===== src/rtl/lsu_mem_if_pkg.sv =====
`default_nettype none
// ----------------------------------------------------------------------------
// lsu_mem_if_pkg : funct3 access-size encodings and LSU state type
// Rev 1.0
// ----------------------------------------------------------------------------
package lsu_mem_if_pkg;

  localparam int BYTE_LANES = 4;

  localparam logic [2:0] MEM_SIZE_B  = 3'b000;
  localparam logic [2:0] MEM_SIZE_H  = 3'b001;
  localparam logic [2:0] MEM_SIZE_W  = 3'b010;
  localparam logic [2:0] MEM_SIZE_BU = 3'b100;
  localparam logic [2:0] MEM_SIZE_HU = 3'b101;

  typedef enum logic [1:0] {
    ST_IDLE = 2'd0,
    ST_REQ  = 2'd1,
    ST_RESP = 2'd2,
    ST_DONE = 2'd3
  } lsu_state_e;

endpackage
`default_nettype wire


===== src/rtl/lsu_align.sv =====
`default_nettype none
// ----------------------------------------------------------------------------
// lsu_align : byte-lane steering, byte enables, load extension and size checks
// Rev 1.0
// ----------------------------------------------------------------------------
module lsu_align
  import lsu_mem_if_pkg::*;
#(
  parameter int DATA_W = 32
) (
  input  logic [2:0]            size,
  input  logic [1:0]            addr_lo,
  input  logic                  write,
  input  logic [DATA_W-1:0]     wdata,
  input  logic [DATA_W-1:0]     rdata,
  output logic [BYTE_LANES-1:0] be,
  output logic [DATA_W-1:0]     wdata_steer,
  output logic [DATA_W-1:0]     rdata_ext,
  output logic                  misalign,
  output logic                  illegal
);

  logic [DATA_W-1:0] rdata_sh;

  // Addressed byte moved down to lane 0 before extension
  assign rdata_sh = rdata >> {addr_lo, 3'b000};

  always_comb begin
    be          = '0;
    wdata_steer = wdata;
    rdata_ext   = rdata_sh;
    misalign    = 1'b0;
    illegal     = 1'b0;
    case (size)
      MEM_SIZE_B, MEM_SIZE_BU: begin
        be          = 4'b0001 << addr_lo;
        wdata_steer = {(DATA_W/8){wdata[7:0]}};
        rdata_ext   = (size == MEM_SIZE_B) ?
                      {{(DATA_W-8){rdata_sh[7]}}, rdata_sh[7:0]} :
                      {{(DATA_W-8){1'b0}}, rdata_sh[7:0]};
      end
      MEM_SIZE_H, MEM_SIZE_HU: begin
        be          = addr_lo[1] ? 4'b1100 : 4'b0011;
        wdata_steer = {(DATA_W/16){wdata[15:0]}};
        rdata_ext   = (size == MEM_SIZE_H) ?
                      {{(DATA_W-16){rdata_sh[15]}}, rdata_sh[15:0]} :
                      {{(DATA_W-16){1'b0}}, rdata_sh[15:0]};
        misalign    = addr_lo[0];
      end
      MEM_SIZE_W: begin
        be       = 4'b1111;
        misalign = |addr_lo;
      end
      default: illegal = 1'b1;
    endcase
    // Unsigned sizes only exist for loads
    if (size[2] && write) illegal = 1'b1;
  end

endmodule
`default_nettype wire


===== src/rtl/lsu_mem_if.sv =====
`default_nettype none
// ----------------------------------------------------------------------------
// lsu_mem_if : memory-stage load/store responder on a valid/ready data bus
// Rev 1.0
// ----------------------------------------------------------------------------
module lsu_mem_if
  import lsu_mem_if_pkg::*;
#(
  parameter int ADDR_W  = 32,
  parameter int DATA_W  = 32,
  parameter int TIMEOUT = 255
) (
  input  logic              clk,
  input  logic              rst_n,
  input  logic              req_valid,
  input  logic              req_write,
  input  logic [2:0]        req_size,
  input  logic [ADDR_W-1:0] req_addr,
  input  logic [DATA_W-1:0] req_wdata,
  output logic              stall,
  output logic [DATA_W-1:0] rd_data,
  output logic              rd_valid,
  output logic              misalign,
  output logic              fault,
  output logic              bus_req_valid,
  input  logic              bus_req_ready,
  output logic              bus_we,
  output logic [ADDR_W-1:0] bus_addr,
  output logic [3:0]        bus_be,
  output logic [DATA_W-1:0] bus_wdata,
  input  logic              bus_resp_valid,
  input  logic              bus_resp_err,
  input  logic [DATA_W-1:0] bus_rdata
);

  localparam int          CNT_W   = (TIMEOUT < 2) ? 1 : $clog2(TIMEOUT + 1);
  localparam logic [31:0] TO_LAST = 32'(TIMEOUT - 1);

  lsu_state_e        state_q, state_d;
  logic [CNT_W-1:0]  cnt_q, cnt_d;
  logic [2:0]        size_q, size_d;
  logic              write_q, write_d;
  logic [1:0]        addr_lo_q, addr_lo_d;
  logic              bus_req_valid_q, bus_req_valid_d;
  logic              bus_we_q, bus_we_d;
  logic [ADDR_W-1:0] bus_addr_q, bus_addr_d;
  logic [3:0]        bus_be_q, bus_be_d;
  logic [DATA_W-1:0] bus_wdata_q, bus_wdata_d;
  logic [DATA_W-1:0] rd_data_q, rd_data_d;
  logic              rd_valid_q, rd_valid_d;
  logic              fault_q, fault_d;

  logic              is_idle;
  logic [2:0]        size_sel;
  logic [1:0]        addr_lo_sel;
  logic              write_sel;
  logic [3:0]        algn_be;
  logic [DATA_W-1:0] algn_wdata;
  logic [DATA_W-1:0] algn_rdata;
  logic              algn_misalign;
  logic              algn_illegal;
  logic              accept;
  logic              timeout_hit;

  assign is_idle = (state_q == ST_IDLE);

  // The aligner sees the live request in IDLE and the latched access afterwards
  assign size_sel    = is_idle ? req_size      : size_q;
  assign addr_lo_sel = is_idle ? req_addr[1:0] : addr_lo_q;
  assign write_sel   = is_idle ? req_write     : write_q;

  lsu_align #(
    .DATA_W (DATA_W)
  ) u_align (
    .size        (size_sel),
    .addr_lo     (addr_lo_sel),
    .write       (write_sel),
    .wdata       (req_wdata),
    .rdata       (bus_rdata),
    .be          (algn_be),
    .wdata_steer (algn_wdata),
    .rdata_ext   (algn_rdata),
    .misalign    (algn_misalign),
    .illegal     (algn_illegal)
  );

  assign accept      = is_idle && req_valid && !algn_illegal && !algn_misalign;
  assign timeout_hit = (TIMEOUT != 0) && (32'(cnt_q) == TO_LAST);

  always_comb begin
    state_d         = state_q;
    cnt_d           = cnt_q;
    size_d          = size_q;
    write_d         = write_q;
    addr_lo_d       = addr_lo_q;
    bus_req_valid_d = bus_req_valid_q;
    bus_we_d        = bus_we_q;
    bus_addr_d      = bus_addr_q;
    bus_be_d        = bus_be_q;
    bus_wdata_d     = bus_wdata_q;
    rd_data_d       = rd_data_q;
    rd_valid_d      = 1'b0;
    fault_d         = 1'b0;
    case (state_q)
      ST_IDLE: begin
        if (accept) begin
          state_d         = ST_REQ;
          size_d          = req_size;
          write_d         = req_write;
          addr_lo_d       = req_addr[1:0];
          bus_req_valid_d = 1'b1;
          bus_we_d        = req_write;
          bus_addr_d      = {req_addr[ADDR_W-1:2], 2'b00};
          bus_be_d        = algn_be;
          bus_wdata_d     = algn_wdata;
        end
      end
      ST_REQ: begin
        if (bus_req_ready) begin
          state_d         = ST_RESP;
          bus_req_valid_d = 1'b0;
          cnt_d           = '0;
        end
      end
      ST_RESP: begin
        cnt_d = cnt_q + CNT_W'(1);
        // A response in the last allowed cycle still wins over the timeout
        if (bus_resp_valid) begin
          state_d = ST_DONE;
          if (bus_resp_err) begin
            fault_d = 1'b1;
          end else if (!write_q) begin
            rd_data_d  = algn_rdata;
            rd_valid_d = 1'b1;
          end
        end else if (timeout_hit) begin
          state_d = ST_DONE;
          fault_d = 1'b1;
        end
      end
      ST_DONE: state_d = ST_IDLE;
      default: state_d = ST_IDLE;
    endcase
  end

  always_ff @(posedge clk or negedge rst_n) begin
    if (!rst_n) begin
      state_q         <= ST_IDLE;
      cnt_q           <= '0;
      size_q          <= '0;
      write_q         <= 1'b0;
      addr_lo_q       <= '0;
      bus_req_valid_q <= 1'b0;
      bus_we_q        <= 1'b0;
      bus_addr_q      <= '0;
      bus_be_q        <= '0;
      bus_wdata_q     <= '0;
      rd_data_q       <= '0;
      rd_valid_q      <= 1'b0;
      fault_q         <= 1'b0;
    end else begin
      state_q         <= state_d;
      cnt_q           <= cnt_d;
      size_q          <= size_d;
      write_q         <= write_d;
      addr_lo_q       <= addr_lo_d;
      bus_req_valid_q <= bus_req_valid_d;
      bus_we_q        <= bus_we_d;
      bus_addr_q      <= bus_addr_d;
      bus_be_q        <= bus_be_d;
      bus_wdata_q     <= bus_wdata_d;
      rd_data_q       <= rd_data_d;
      rd_valid_q      <= rd_valid_d;
      fault_q         <= fault_d;
    end
  end

  // Rejected accesses report in the same IDLE cycle; bus-side faults show up in DONE
  assign stall         = accept || (state_q == ST_REQ) || (state_q == ST_RESP);
  assign misalign      = is_idle && req_valid && !algn_illegal && algn_misalign;
  assign fault         = fault_q || (is_idle && req_valid && algn_illegal);
  assign rd_valid      = rd_valid_q;
  assign rd_data       = rd_data_q;
  assign bus_req_valid = bus_req_valid_q;
  assign bus_we        = bus_we_q;
  assign bus_addr      = bus_addr_q;
  assign bus_be        = bus_be_q;
  assign bus_wdata     = bus_wdata_q;

endmodule
`default_nettype wire


===== config.mk =====
export PLATFORM = ihp-sg13g2
export DESIGN_NAME = lsu_mem_if
export DESIGN_NICKNAME = d
export VERILOG_FILES = /design/src/rtl/lsu_mem_if_pkg.sv /design/src/rtl/lsu_align.sv /design/src/rtl/lsu_mem_if.sv
export SDC_FILE = /design/constraint.sdc
export NUM_CORES = 1
export LEC_CHECK = 0
export BUFFER_PORTS_ARGS = -buffer_cell sg13g2_buf_1
export CAP_MARGIN = 20
export CELL_PAD_IN_SITES_DETAIL_PLACEMENT = 2
export CELL_PAD_IN_SITES_GLOBAL_PLACEMENT = 2
export CORE_ASPECT_RATIO = 1.1
export CORE_MARGIN = 22
export CORE_UTILIZATION = 35
export DETAILED_ROUTE_END_ITERATION = 10
export PLACE_DENSITY = 0.87
export SLEW_MARGIN = 40
export SYNTH_ARGS = -nofsm -noshare
export SYNTH_HDL_FRONTEND = slang
export SYNTH_SLANG_ARGS = --single-unit
export TNS_END_PERCENT = 100

===== constraint.sdc =====
create_clock -name clk -period 1.9 [get_ports clk]
set_input_delay 0.095 -clock clk [delete_from_list [all_inputs] [get_ports clk]]
set_output_delay 0.095 -clock clk [all_outputs]
set_load 0.1 [all_outputs]

==> results.py, run 1 <==
metrics = {
    "route": {
        "drt_first_pass_iters": 4,
        "routed_wl_um": 35900,
        "wl_per_cell_um": 40.24,
        "vias": 5569,
        "ant_nets": 0,
        "drc": 0,
        "vias_per_cell": 6.243,
        "drtIter0Drc": 246,
    },
    "global_route": {
        "gr-total-overflow": 0,
        "grt_pass1_vias": 6184,
        "grt_max_degree": 17,
        "grt_pass1_wl_um": 52170,
        "antenna_found_initial": 0,
        "grt_usage_pct": 9.781,
    },
    "clock_tree": {
        "ctsRootBufferMaster": "buf_8",
        "clock-sinks": 117,
        "h-tree-depth": 5,
        "clockBufferDepth": 3,
        "cts_tree": "done",
        "path_clk_slew_ns": 0.02,
        "worstSkewPairLatency_ns": 0.37,
        "cts_buffers": 49,
    },
    "final_layout": {
        "n_antenna_cell": 0,
        "layout-drive-gt1-share_pct": 7.960,
        "nets": 989,
        "fillers": 1898,
        "stdcell_count": 892,
        "final-seq-area_sq_um": 5732,
        "design_area_sq_um": 15070,
        "area_growth_pct": 36.73,
        "postLayoutCoreUtil_pct": 48.17,
        "multi_input_area_sq_um": 4678,
    },
    "synthesis": {
        "avgSynthCellArea_sq_um": 20.45,
        "seq_area_frac_synth_pct": 52.00,
        "synth-seq-cells": 117,
        "synthTopCellsByArea": "dfrbpq_1 (52%), mux2_1 (24%), o21ai_1 (2.9%), a22oi_1 (2.8%), nand2_1 (2.6%)",
        "synth_top_area_share_pct": 52.00,
        "ys_warn_count": 1,
        "synthCells": 539,
        "yosysTopAreaCell": "dfrbpq_1",
        "syn-cell-area_sq_um": 11020,
        "dominantRegCellSynth": "dfrbpq_1",
        "synthDistinctLibCells": 32,
    },
    "timing": {
        "finalCriticalPeriod_ns": 1.770,
        "fmax_mhz": 565.0,
        "worst_slack_ns": 0.1301,
        "finClkSkew_ns": 0.01286,
        "period_share_pct": 93.15,
        "drv_fanout": 1,
        "relSlewSlack_pct": 80.49,
        "rsz0062_at_grt": "no",
        "setup_tns_ns": 0,
        "hold_violations": 0,
        "tightest_slew_ns": 0.4892,
        "finalSetupViolations": 0,
        "finalMaxSlewViolations": 0,
    },
    "floorplanning": {
        "num_io_pins": 212,
        "dieArea_sq_um": 49070,
        "nWellTaps": 0,
        "die_y_um": 230.1,
        "rows": 49,
        "coreArea_sq_um": 31290,
        "die_w_um": 213.2,
        "start_util_pct": 35.23,
    },
    "critical_path": {
        "ff2ff_path_depth": 7,
        "arrival_ns": 1.67,
        "end_kind": "output port",
        "reg2reg_from": "state_q[0]",
        "worstSetupPathType": "reg2out",
        "startpoint": "state_q[0]",
        "startpoint_type": "register",
        "worst-path-max-fanout": 7,
        "worst_ep_required_time_ns": 1.80,
    },
    "place": {
        "dp_hpwl_um": 25170,
        "gp_congestion": 0.5680,
        "post-place-ws_ns": 0.1961,
        "portBuffers": 209,
        "dp_cells": 778,
        "dpl_cell_area_sq_um": 12620,
    },
    "hold_path": {
        "holdCritStartpoint": "bus_rdata[30]",
        "hold_path_class": "in2reg",
        "worstHoldPathCells": 3,
    },
    "pwr": {
        "power_switching_share_pct": 42.50,
        "clock_power_share_pct": 21.8,
        "combPwrFrac_pct": 45.2,
        "switching_power_mw": 6.932,
        "leakagePower_nw": 1124,
        "ir_drop_mv": 8.424,
        "seq_power_share_pct": 33.1,
        "internal-power_mw": 9.378,
        "power_density_nw_per_um2": 1082,
    },
    "flow_run": {
        "drv_cap": 0,
    },
    "status": {
        "violations": "fanout limit",
        "status": "complete, but fails checks",
    },
}
critical path: stages (launching register included):
cell	delay [ns]
dfrbpq_1	0.22
or2_2	0.16
buf_2	0.13
mux2_2	0.22
or2_1	0.17
nand2b_1	0.13
a21oi_2	0.13
buf_8	0.15
routing by layer:
metal	routed length, um	global-route usage [%]	vias to the layer above
Metal1	-	-	2698
Metal2	20640	27.03	2773
Metal3	14280	13.59	98
Metal4	976	0.2034	0
Metal5	0	0	-
area by class of cell:
| type | instances | area share [%] |
|---|---|---|
| clock inverters | 11 | 0.3972 |
| clock buffers | 49 | 9.978 |
| inverters | 20 | 0.7342 |
| tie cells | 2 | 0.09629 |
| repair buffers | 334 | 19.74 |
| flip-flops and latches | 117 | 38.02 |
| multi-input cells | 359 | 31.03 |
power by group through the flow:
stage | sequential, mW | combinational [mW] | clock [mW]
finish | 5.39 | 7.37 | 3.55
global route | 5.49 | 7.71 | 3.72
CTS | 5.37 | 7.33 | 3.55
detailed placement | 5.37 | 7.19 | 0
global placement | 5.34 | 7.07 | 0
floorplan | 8.69 | 2.52 | 0
path summary, 6_finish.rpt:
kind | end | slack (ns)
max in group asynchronous | bus_addr[29] | 1.14
hold / removal | rd_data[30] | 0.01
hold reg to reg | rd_data[11] | 0.31
setup reg to reg | bus_wdata[20] | 0.17
setup / recovery | misalign | 0.13
min in group asynchronous | bus_wdata[7] | 0.18
what timing repair did:
item,in CTS,in global routing
cloned,0,0
pin swaps,1,0
resized for setup,2,4
hold endpoints to repair,51,0
endpoints found under the setup margin,2,9
hold buffers,53,0
setup buffers,1,0
synth_stat cells (7+ instances only):
library cell and number:
inv_1 19, a21oi_1 26, buf_2 14, nor2_1 12, nand3_1 12, mux2_1 143
o21ai_1 35, nand2b_1 21, buf_1 15, nand2_1 39, a21o_1 10, buf_8 9
a22oi_1 28, dfrbpq_1 117, nor2b_1 7
state kept, by name (all words and copies together), names as in the netlist:
name           count
state_q            2
fault_q            1
bus_addr          30
bus_req_valid      1
cnt_q              8
addr_lo_q          2
rd_data           32
size_q             3
bus_we             1
rd_valid           1
bus_wdata         32
bus_be             4
logic make-up (layout without fill, tap and decap cells):
group	after synthesis	after routing	synth area share (%)
multiplexers	145	145	24.23
flip-flops	117	117	52.00
AND/OR/NAND/NOR	110	110	8.526
AO/OA/AOI/OAI	101	101	9.191
buffers and inverters	62	414	5.596
XOR/XNOR	3	3	0.3950
other	1	2	0.06584
per-stage QoR:
step	hold WS [ns]	power, mW
finish	0.01456	16.31
global route	0.003257	16.92
CTS	0.001602	16.24
detailed placement	0.2891	12.56
global placement	0.2854	12.41
floorplan	0.1920	11.21
layout by cell type (no fill, tap or decap), types with 10 or more instances in the layout:
master,synthesis,routed
a22oi_1,28,28
buf_1,15,266
nor2_1,12,12
buf_16,0,16
buf_8,9,36
inv_1,19,30
nand2_1,39,39
buf_2,14,12
a21o_1,10,10
dlygate4sd3_1,0,53
dfrbpq_1,117,117
o21ai_1,35,35
mux2_1,143,142
a21oi_1,26,25
nand2b_1,21,21
nand3_1,12,12
No activity file was read; power rests on OpenSTA's default activity.
==> run 2: changes to the inputs <==
--- a/config.mk
+++ b/config.mk
@@ -8,3 +8,2 @@
 export BUFFER_PORTS_ARGS = -buffer_cell sg13g2_buf_1
-export CAP_MARGIN = 20
 export CELL_PAD_IN_SITES_DETAIL_PLACEMENT = 2
--- a/constraint.sdc
+++ b/constraint.sdc
@@ -3,2 +3,2 @@
 set_output_delay 0.095 -clock clk [all_outputs]
-set_load 0.1 [all_outputs]
+set_load 0.005 [all_outputs]
==> run 2 against run 1 <==
Net effect:
- the run still ends with fanout limit unresolved
- register-to-register slack better by 0.04 ns
- critical path depth stayed put
- non-clock buffer count up 17
- clock skew grew 0.0051 ns
- sequential power about the same
- worst hold slack improved by 0.0032 ns
- global-route usage fell by 0.17 points
- worst setup slack gained 0.030 ns
- critical path type unchanged
- largest cell class unchanged
==> results.py, run 2 (synthesis results as in run 1) <==
metrics = {
    "status": {
        "status": "complete, but fails checks",
        "violations": "fanout limit",
    },
    "floorplanning": {
        "coreArea_sq_um": 31290,
        "start_util_pct": 35.23,
        "die_w_um": 213.2,
        "rows": 49,
        "nWellTaps": 0,
        "num_io_pins": 212,
        "dieArea_sq_um": 49070,
        "die_y_um": 230.1,
    },
    "critical_path": {
        "reg2reg_from": "state_q[1]",
        "ff2ff_path_depth": 8,
        "crit_cells": 7,
        "worst-path-max-fanout": 6,
        "crit_family": "simple AND/OR/NAND/NOR gates",
        "worst_ep_required_time_ns": 1.80,
        "crit_buf_inv": 2,
        "r2r_slack_ns": 0.21,
        "startpoint_type": "register",
        "startpoint": "state_q[1]",
        "cpMaxStageDelayCell": "mux2_2",
        "cpPeakStageDelay_ns": 0.20,
        "crit_chain": "or2_2 -> buf_2 -> mux2_2 -> or2_1 -> a21o_1 -> a21oi_1 -> buf_1",
        "timing.rr.end": "rd_data[5]",
        "arrival_ns": 1.65,
        "end_kind": "output port",
        "endpoint": "misalign",
        "worstSetupPathType": "reg2out",
    },
    "place": {
        "gp_congestion": 0.5661,
        "portBuffers": 209,
        "dp_hpwl_um": 24980,
    },
    "clock_tree": {
        "h-tree-depth": 5,
        "ctsRootBufferMaster": "buf_8",
        "cts_buffers": 49,
        "clock-sinks": 117,
        "path_clk_slew_ns": 0.02,
        "clockBufferDepth": 3,
        "cts_tree": "done",
        "worstSkewPairLatency_ns": 0.38,
    },
    "timing": {
        "finalSetupViolations": 0,
        "setup_tns_ns": 0,
        "finalMaxSlewViolations": 0,
        "finClkSkew_ns": 0.01801,
        "holdWs_ns": 0.01773,
        "fmax_mhz": 574.6,
        "rsz0062_at_grt": "no",
        "hold_violations": 0,
        "finalCriticalPeriod_ns": 1.740,
        "period_share_pct": 91.60,
        "drv_fanout": 1,
        "relSlewSlack_pct": 81.70,
        "tightest_slew_ns": 0.4588,
    },
    "final_layout": {
        "layout_commonest_cell": "buf_1",
        "n_antenna_cell": 0,
        "layout-drive-gt1-share_pct": 8.801,
        "final_cell_mix": "buf_1 (265), mux2_1 (141), dfrbpq_1 (117), dlygate4sd3_1 (66), nand2_1 (39)",
        "nets": 1006,
        "area_growth_pct": 39.22,
    },
    "global_route": {
        "grt_usage_pct": 9.607,
        "antenna_found_initial": 0,
        "gr-total-overflow": 0,
        "grt_pass1_wl_um": 51280,
        "grt_max_degree": 17,
        "grt_pass1_vias": 6095,
    },
    "pwr": {
        "power_density_nw_per_um2": 836.9,
        "ir_drop_mv": 7.265,
        "leakagePower_nw": 1109,
    },
    "route": {
        "ant_nets": 0,
        "routed_wl_um": 35910,
        "drtIter0Drc": 289,
        "drc": 0,
        "drt_first_pass_iters": 4,
        "wl_metal3_um": 14510,
        "wl_metal2_um": 20120,
        "wl_metal4_um": 1288,
        "wl_per_cell_um": 39.51,
        "vias_per_cell": 6.209,
        "vias": 5644,
    },
    "flow_run": {
        "drv_cap": 0,
    },
    "hold_path": {
        "holdCritStartpoint": "bus_rdata[26]",
        "hold_path_class": "in2reg",
    },
}
==> run 2: power breakdown <==
| part | internal (mW) | switching (mW) |
|---|---|---|
| Clock | 2.51 | 1.08 |
| Sequential | 4.90 | 0.477 |
| Combinational | 1.99 | 1.88 |
==> run 2: worst reg2reg max path, stage by stage, from the launching register on <==
cell	delay [ns]
dfrbpq_1	0.18
or2_2	0.18
buf_2	0.12
mux2_1	0.17
buf_1	0.17
buf_1	0.26
mux2_1	0.23
mux2_1	0.13
mux2_1	0.12
==> run 2: stage by stage <==
stage / setup slack (ns) / utilization (%) / cells / power (mW) / instance area [sq um]
2_1_floorplan: 0.5567 / - / 540 / 7.678 / 11030
3_3_place_gp: 0.2922 / 40.34 / 780 / 8.864 / 12620
3_5_place_dp: 0.2513 / 40.34 / 780 / 8.984 / 12620
4_1_cts: 0.0001742 / 48.00 / 891 / 12.70 / 15020
5_1_grt: 0.002246 / 49.04 / 909 / 13.45 / 15350
6_report: 0.1596 / 49.04 / 909 / 12.84 / 15350
==> run 2: area by class of cell <==
class | count | area (sq um)
clock inverters | 11 | 59.88
tie cells | 2 | 14.52
clock buffers | 49 | 1504
flip-flops and latches | 117 | 5732
repair buffers | 351 | 3221
fillers | 1924 | 15950
multi-input cells | 359 | 4707
inverters | 20 | 110.7
==> run 2: worst min-delay path by stage <==
stage / slack, ns / cells after the start / endpoint
2_1_floorplan: 0.19 / 0 / addr_lo_q[0]
3_3_place_gp: 0.28 / 2 / bus_req_valid
3_5_place_dp: 0.29 / 2 / rd_data[13]
4_1_cts: 0.0005 / 3 / bus_wdata[30]
5_1_grt: -0.02 / 3 / bus_wdata[22]
6_report: 0.02 / 3 / rd_data[26]
==> run 2: repair_timing <==
| item | 4_1_cts | 5_1_grt |
|---|---|---|
| setup endpoints to repair | 2 | 2 |
| pin swaps | 1 | 2 |
| hold buffers | 50 | 16 |
| gates resized for setup | 3 | 12 |
| endpoints found under the hold margin | 48 | 16 |
| setup buffers | 1 | 2 |
==> run 2: metal layers <==
layer	global-route usage, %	part of all wire [%]	vias to the layer above
Metal1	-	-	2751
Metal2	25.95	56	2772
Metal3	13.49	40	121
Metal4	0.6103	3.6	0
Metal5	0	0	-
==> run 3: changes to the inputs <==
- ABC_AREA: default -> 1
- CORE_ASPECT_RATIO: 1.1 -> default
- CORE_UTILIZATION: 35 -> 32
- PLACE_DENSITY: 0.87 -> 0.86
==> run 3 against run 2 <==
Net effect:
- the run still ends with fanout limit unresolved
- global-route usage down 0.34 points
- core utilization down 2.9 points
- clock power decreased by 1%
- clock-buffer cell count unchanged
- total power about the same
- clock skew down 0.011 ns
- worst setup slack worse by 0.045 ns
- largest power group unchanged
- highest routed layer unchanged
==> results.py, run 3 <==
metrics = {
    "status": {
        "status": "complete, but fails checks",
        "violations": "fanout limit",
    },
    "route": {
        "drt_first_pass_iters": 4,
        "routed_wl_um": 36600,
        "vias": 6263,
        "wl_per_cell_um": 32.71,
        "drc": 0,
        "ant_nets": 0,
        "drtIter0Drc": 342,
        "vias_per_cell": 5.597,
    },
    "final_layout": {
        "multi_input_area_sq_um": 4052,
        "area_growth_pct": 41.50,
        "layout-drive-gt1-share_pct": 9.294,
        "layout_commonest_cell": "buf_1",
        "final_cell_mix": "buf_1 (303), nand2_1 (115), dfrbpq_1 (115), inv_1 (103), o21ai_1 (97)",
        "postLayoutCoreUtil_pct": 46.10,
        "final-seq-area_sq_um": 5735,
        "design_area_sq_um": 15420,
        "fillers": 2185,
        "nets": 1216,
        "n_antenna_cell": 0,
    },
    "critical_path": {
        "startpoint": "state_q[0]",
        "crit_chain": "nor2_2 -> buf_8 -> nand2_1 -> o21ai_1 -> nand2_1 -> nand2_1 -> nand2_1 -> nor2_2 -> nand2_2 -> buf_8 -> buf_4 -> nand2_1 -> buf_1",
        "reg2reg_from": "state_q[0]",
        "crit_path_frequent_cell": "nand2_1",
        "ff2ff_path_depth": 14,
        "cpPeakStageDelay_ns": 0.21,
        "worstSetupPathType": "reg2out",
        "timing.rr.end": "bus_addr[20]",
        "crit_family": "simple AND/OR/NAND/NOR gates",
        "end_kind": "output port",
        "cpMaxStageDelayCell": "dfrbpq_2",
        "crit_cells": 13,
        "worst-path-max-fanout": 8,
        "crit_buf_inv": 4,
        "r2r_slack_ns": 0.15,
        "startpoint_type": "register",
        "worst_ep_required_time_ns": 1.80,
        "endpoint": "stall",
        "arrival_ns": 1.69,
    },
    "floorplanning": {
        "die_y_um": 228.5,
        "start_util_pct": 32.58,
        "num_io_pins": 212,
        "die_w_um": 228.5,
        "nWellTaps": 0,
        "coreArea_sq_um": 33440,
        "rows": 48,
        "dieArea_sq_um": 52220,
    },
    "clock_tree": {
        "path_clk_slew_ns": 0.02,
        "cts_tree": "done",
        "ctsRootBufferMaster": "buf_8",
        "cts_buffers": 49,
        "worstSkewPairLatency_ns": 0.37,
        "clock-sinks": 117,
        "clockBufferDepth": 3,
        "h-tree-depth": 5,
    },
    "pwr": {
        "power_density_nw_per_um2": 832.7,
        "clock_power_share_pct": 27.6,
        "internal-power_mw": 8.904,
        "ir_drop_mv": 13.51,
        "combPwrFrac_pct": 31.4,
        "power_switching_share_pct": 30.63,
        "seq_power_share_pct": 40.9,
        "switching_power_mw": 3.932,
        "leakagePower_nw": 1220,
    },
    "place": {
        "portBuffers": 209,
        "dp_hpwl_um": 26060,
        "gp_congestion": 0.5582,
        "dpl_cell_area_sq_um": 12560,
    },
    "timing": {
        "finalMaxSlewViolations": 0,
        "finalSetupViolations": 0,
        "finClkSkew_ns": 0.006551,
        "hold_violations": 0,
        "finalCriticalPeriod_ns": 1.785,
        "period_share_pct": 93.96,
        "relSlewSlack_pct": 89.44,
        "rsz0062_at_grt": "yes",
        "drv_fanout": 1,
        "fmax_mhz": 560.2,
        "tightest_slew_ns": 0.2647,
    },
    "synthesis": {
        "synthMuxAreaShare_pct": 0.1665,
        "synth_compound_area_share_pct": 15.63,
        "ys_warn_count": 1,
        "seq_area_frac_synth_pct": 52.61,
        "synthDistinctLibCells": 26,
        "synth_common_cells": "dfrbpq_1 (117), nand2_1 (116), o21ai_1 (97)",
        "yosysTopAreaCell": "dfrbpq_1",
        "synth.most_common_cell": "dfrbpq_1",
        "synth_comb_area_leader": "simple AND/OR/NAND/NOR gates",
        "avgSynthCellArea_sq_um": 15.30,
        "synthCells": 712,
        "dominantRegCellSynth": "dfrbpq_1",
        "synthTopCellsByArea": "dfrbpq_1 (53%), o21ai_1 (8.1%), nand2_1 (7.7%), a21oi_1 (5.6%), inv_1 (4.6%)",
        "synth_xor_area_share_pct": 0,
        "yosys.area_share.simple_pct": 21.32,
        "syn-cell-area_sq_um": 10900,
        "synth-seq-cells": 117,
        "synth_top_area_share_pct": 52.61,
    },
    "global_route": {
        "grt_pass1_vias": 6903,
        "grt_max_degree": 17,
        "gr-total-overflow": 0,
        "grt_usage_pct": 9.263,
        "grt_pass1_wl_um": 53740,
        "antenna_found_initial": 0,
    },
    "flow_run": {
        "drv_cap": 0,
    },
    "hold_path": {
        "hold_path_class": "in2reg",
    },
}
run 3: cell count changes in the layout (fill, tap and decap cells not counted), moves of 22 or more:
cell,change
a21oi_1,+43
buf_1,+38
inv_1,+73
mux2_1,-140
nand2_1,+76
nor2_1,+45
nor2b_1,+22
o21ai_1,+62
run 3: final cells by class:
type	instances	area share, %
flip-flops and latches	117	37.20
multi-input cells	460	26.28
repair buffers	387	22.98
clock buffers	49	9.756
inverters	93	3.295
clock inverters	11	0.3884
tie cells	2	0.09415
run 3: routing by layer:
layer / vias up / global-route usage (%) / part of all wire, % / wire [um]
Metal1: 3192 / - / - / -
Metal5: - / 0 / 0 / 0
Metal3: 64 / 13.65 / 42 / 15340
Metal4: 0 / 0 / 0.89 / 327
Metal2: 3007 / 24.65 / 57 / 20930
run 3: how the worst min path moves through the flow:
stage / endpoint / depth (start not counted) / from
global placement: bus_addr[5] / 3 / req_addr[5]
global route: bus_wdata[27] / 3 / req_wdata[11]
finish: rd_data[5] / 4 / bus_rdata[5]
detailed placement: bus_addr[5] / 3 / req_addr[5]
CTS: bus_wdata[24] / 3 / req_wdata[24]
floorplan: addr_lo_q[0] / 0 / rst_n
run 3: per-stage QoR:
step | worst slack (ns) | total power, mW | TNS (ns) | hold slack [ns] | instances
floorplan | 0.5445 | 7.541 | 0 | 0.1920 | 713
global placement | 0.2639 | 8.801 | 0 | 0.2654 | 974
detailed placement | 0.1077 | 8.972 | 0 | 0.2713 | 974
CTS | 0.01223 | 12.71 | 0 | 0.001495 | 1107
global route | -0.06002 | 13.59 | -0.1176 | 0.002771 | 1119
finish | 0.1148 | 12.84 | 0 | 0.02255 | 1119
run 3: cell families (layout without fill, tap and decap cells):
family / count (synthesis) / in the layout
flops: 117 / 117
compound gates: 181 / 181
other cells: 1 / 2
buf+inv: 134 / 540
simple gates: 278 / 278
mux: 1 / 1
run 3: power groups by stage:
stage               Combinational, mW  Clock (mW)  Sequential, mW
floorplan                        2.36           0            5.18
global placement                 3.57           0            5.23
detailed placement               3.72           0            5.25
CTS                              3.90        3.57            5.24
global route                     4.55        3.71            5.33
finish                           4.04        3.55            5.25
run 3: tightest hold or removal path: stages:
cell     delay (ns)
buf_1          0.05
nor2b_1        0.09
nor3_1         0.04
a22oi_1        0.05
run 3: what timing repair did:
item	4_1_cts	5_1_grt
resized for setup	5	5
pin swaps	3	7
setup endpoints to repair	1	1
hold buffers	70	0
setup buffers	3	12
hold endpoints to repair	69	0
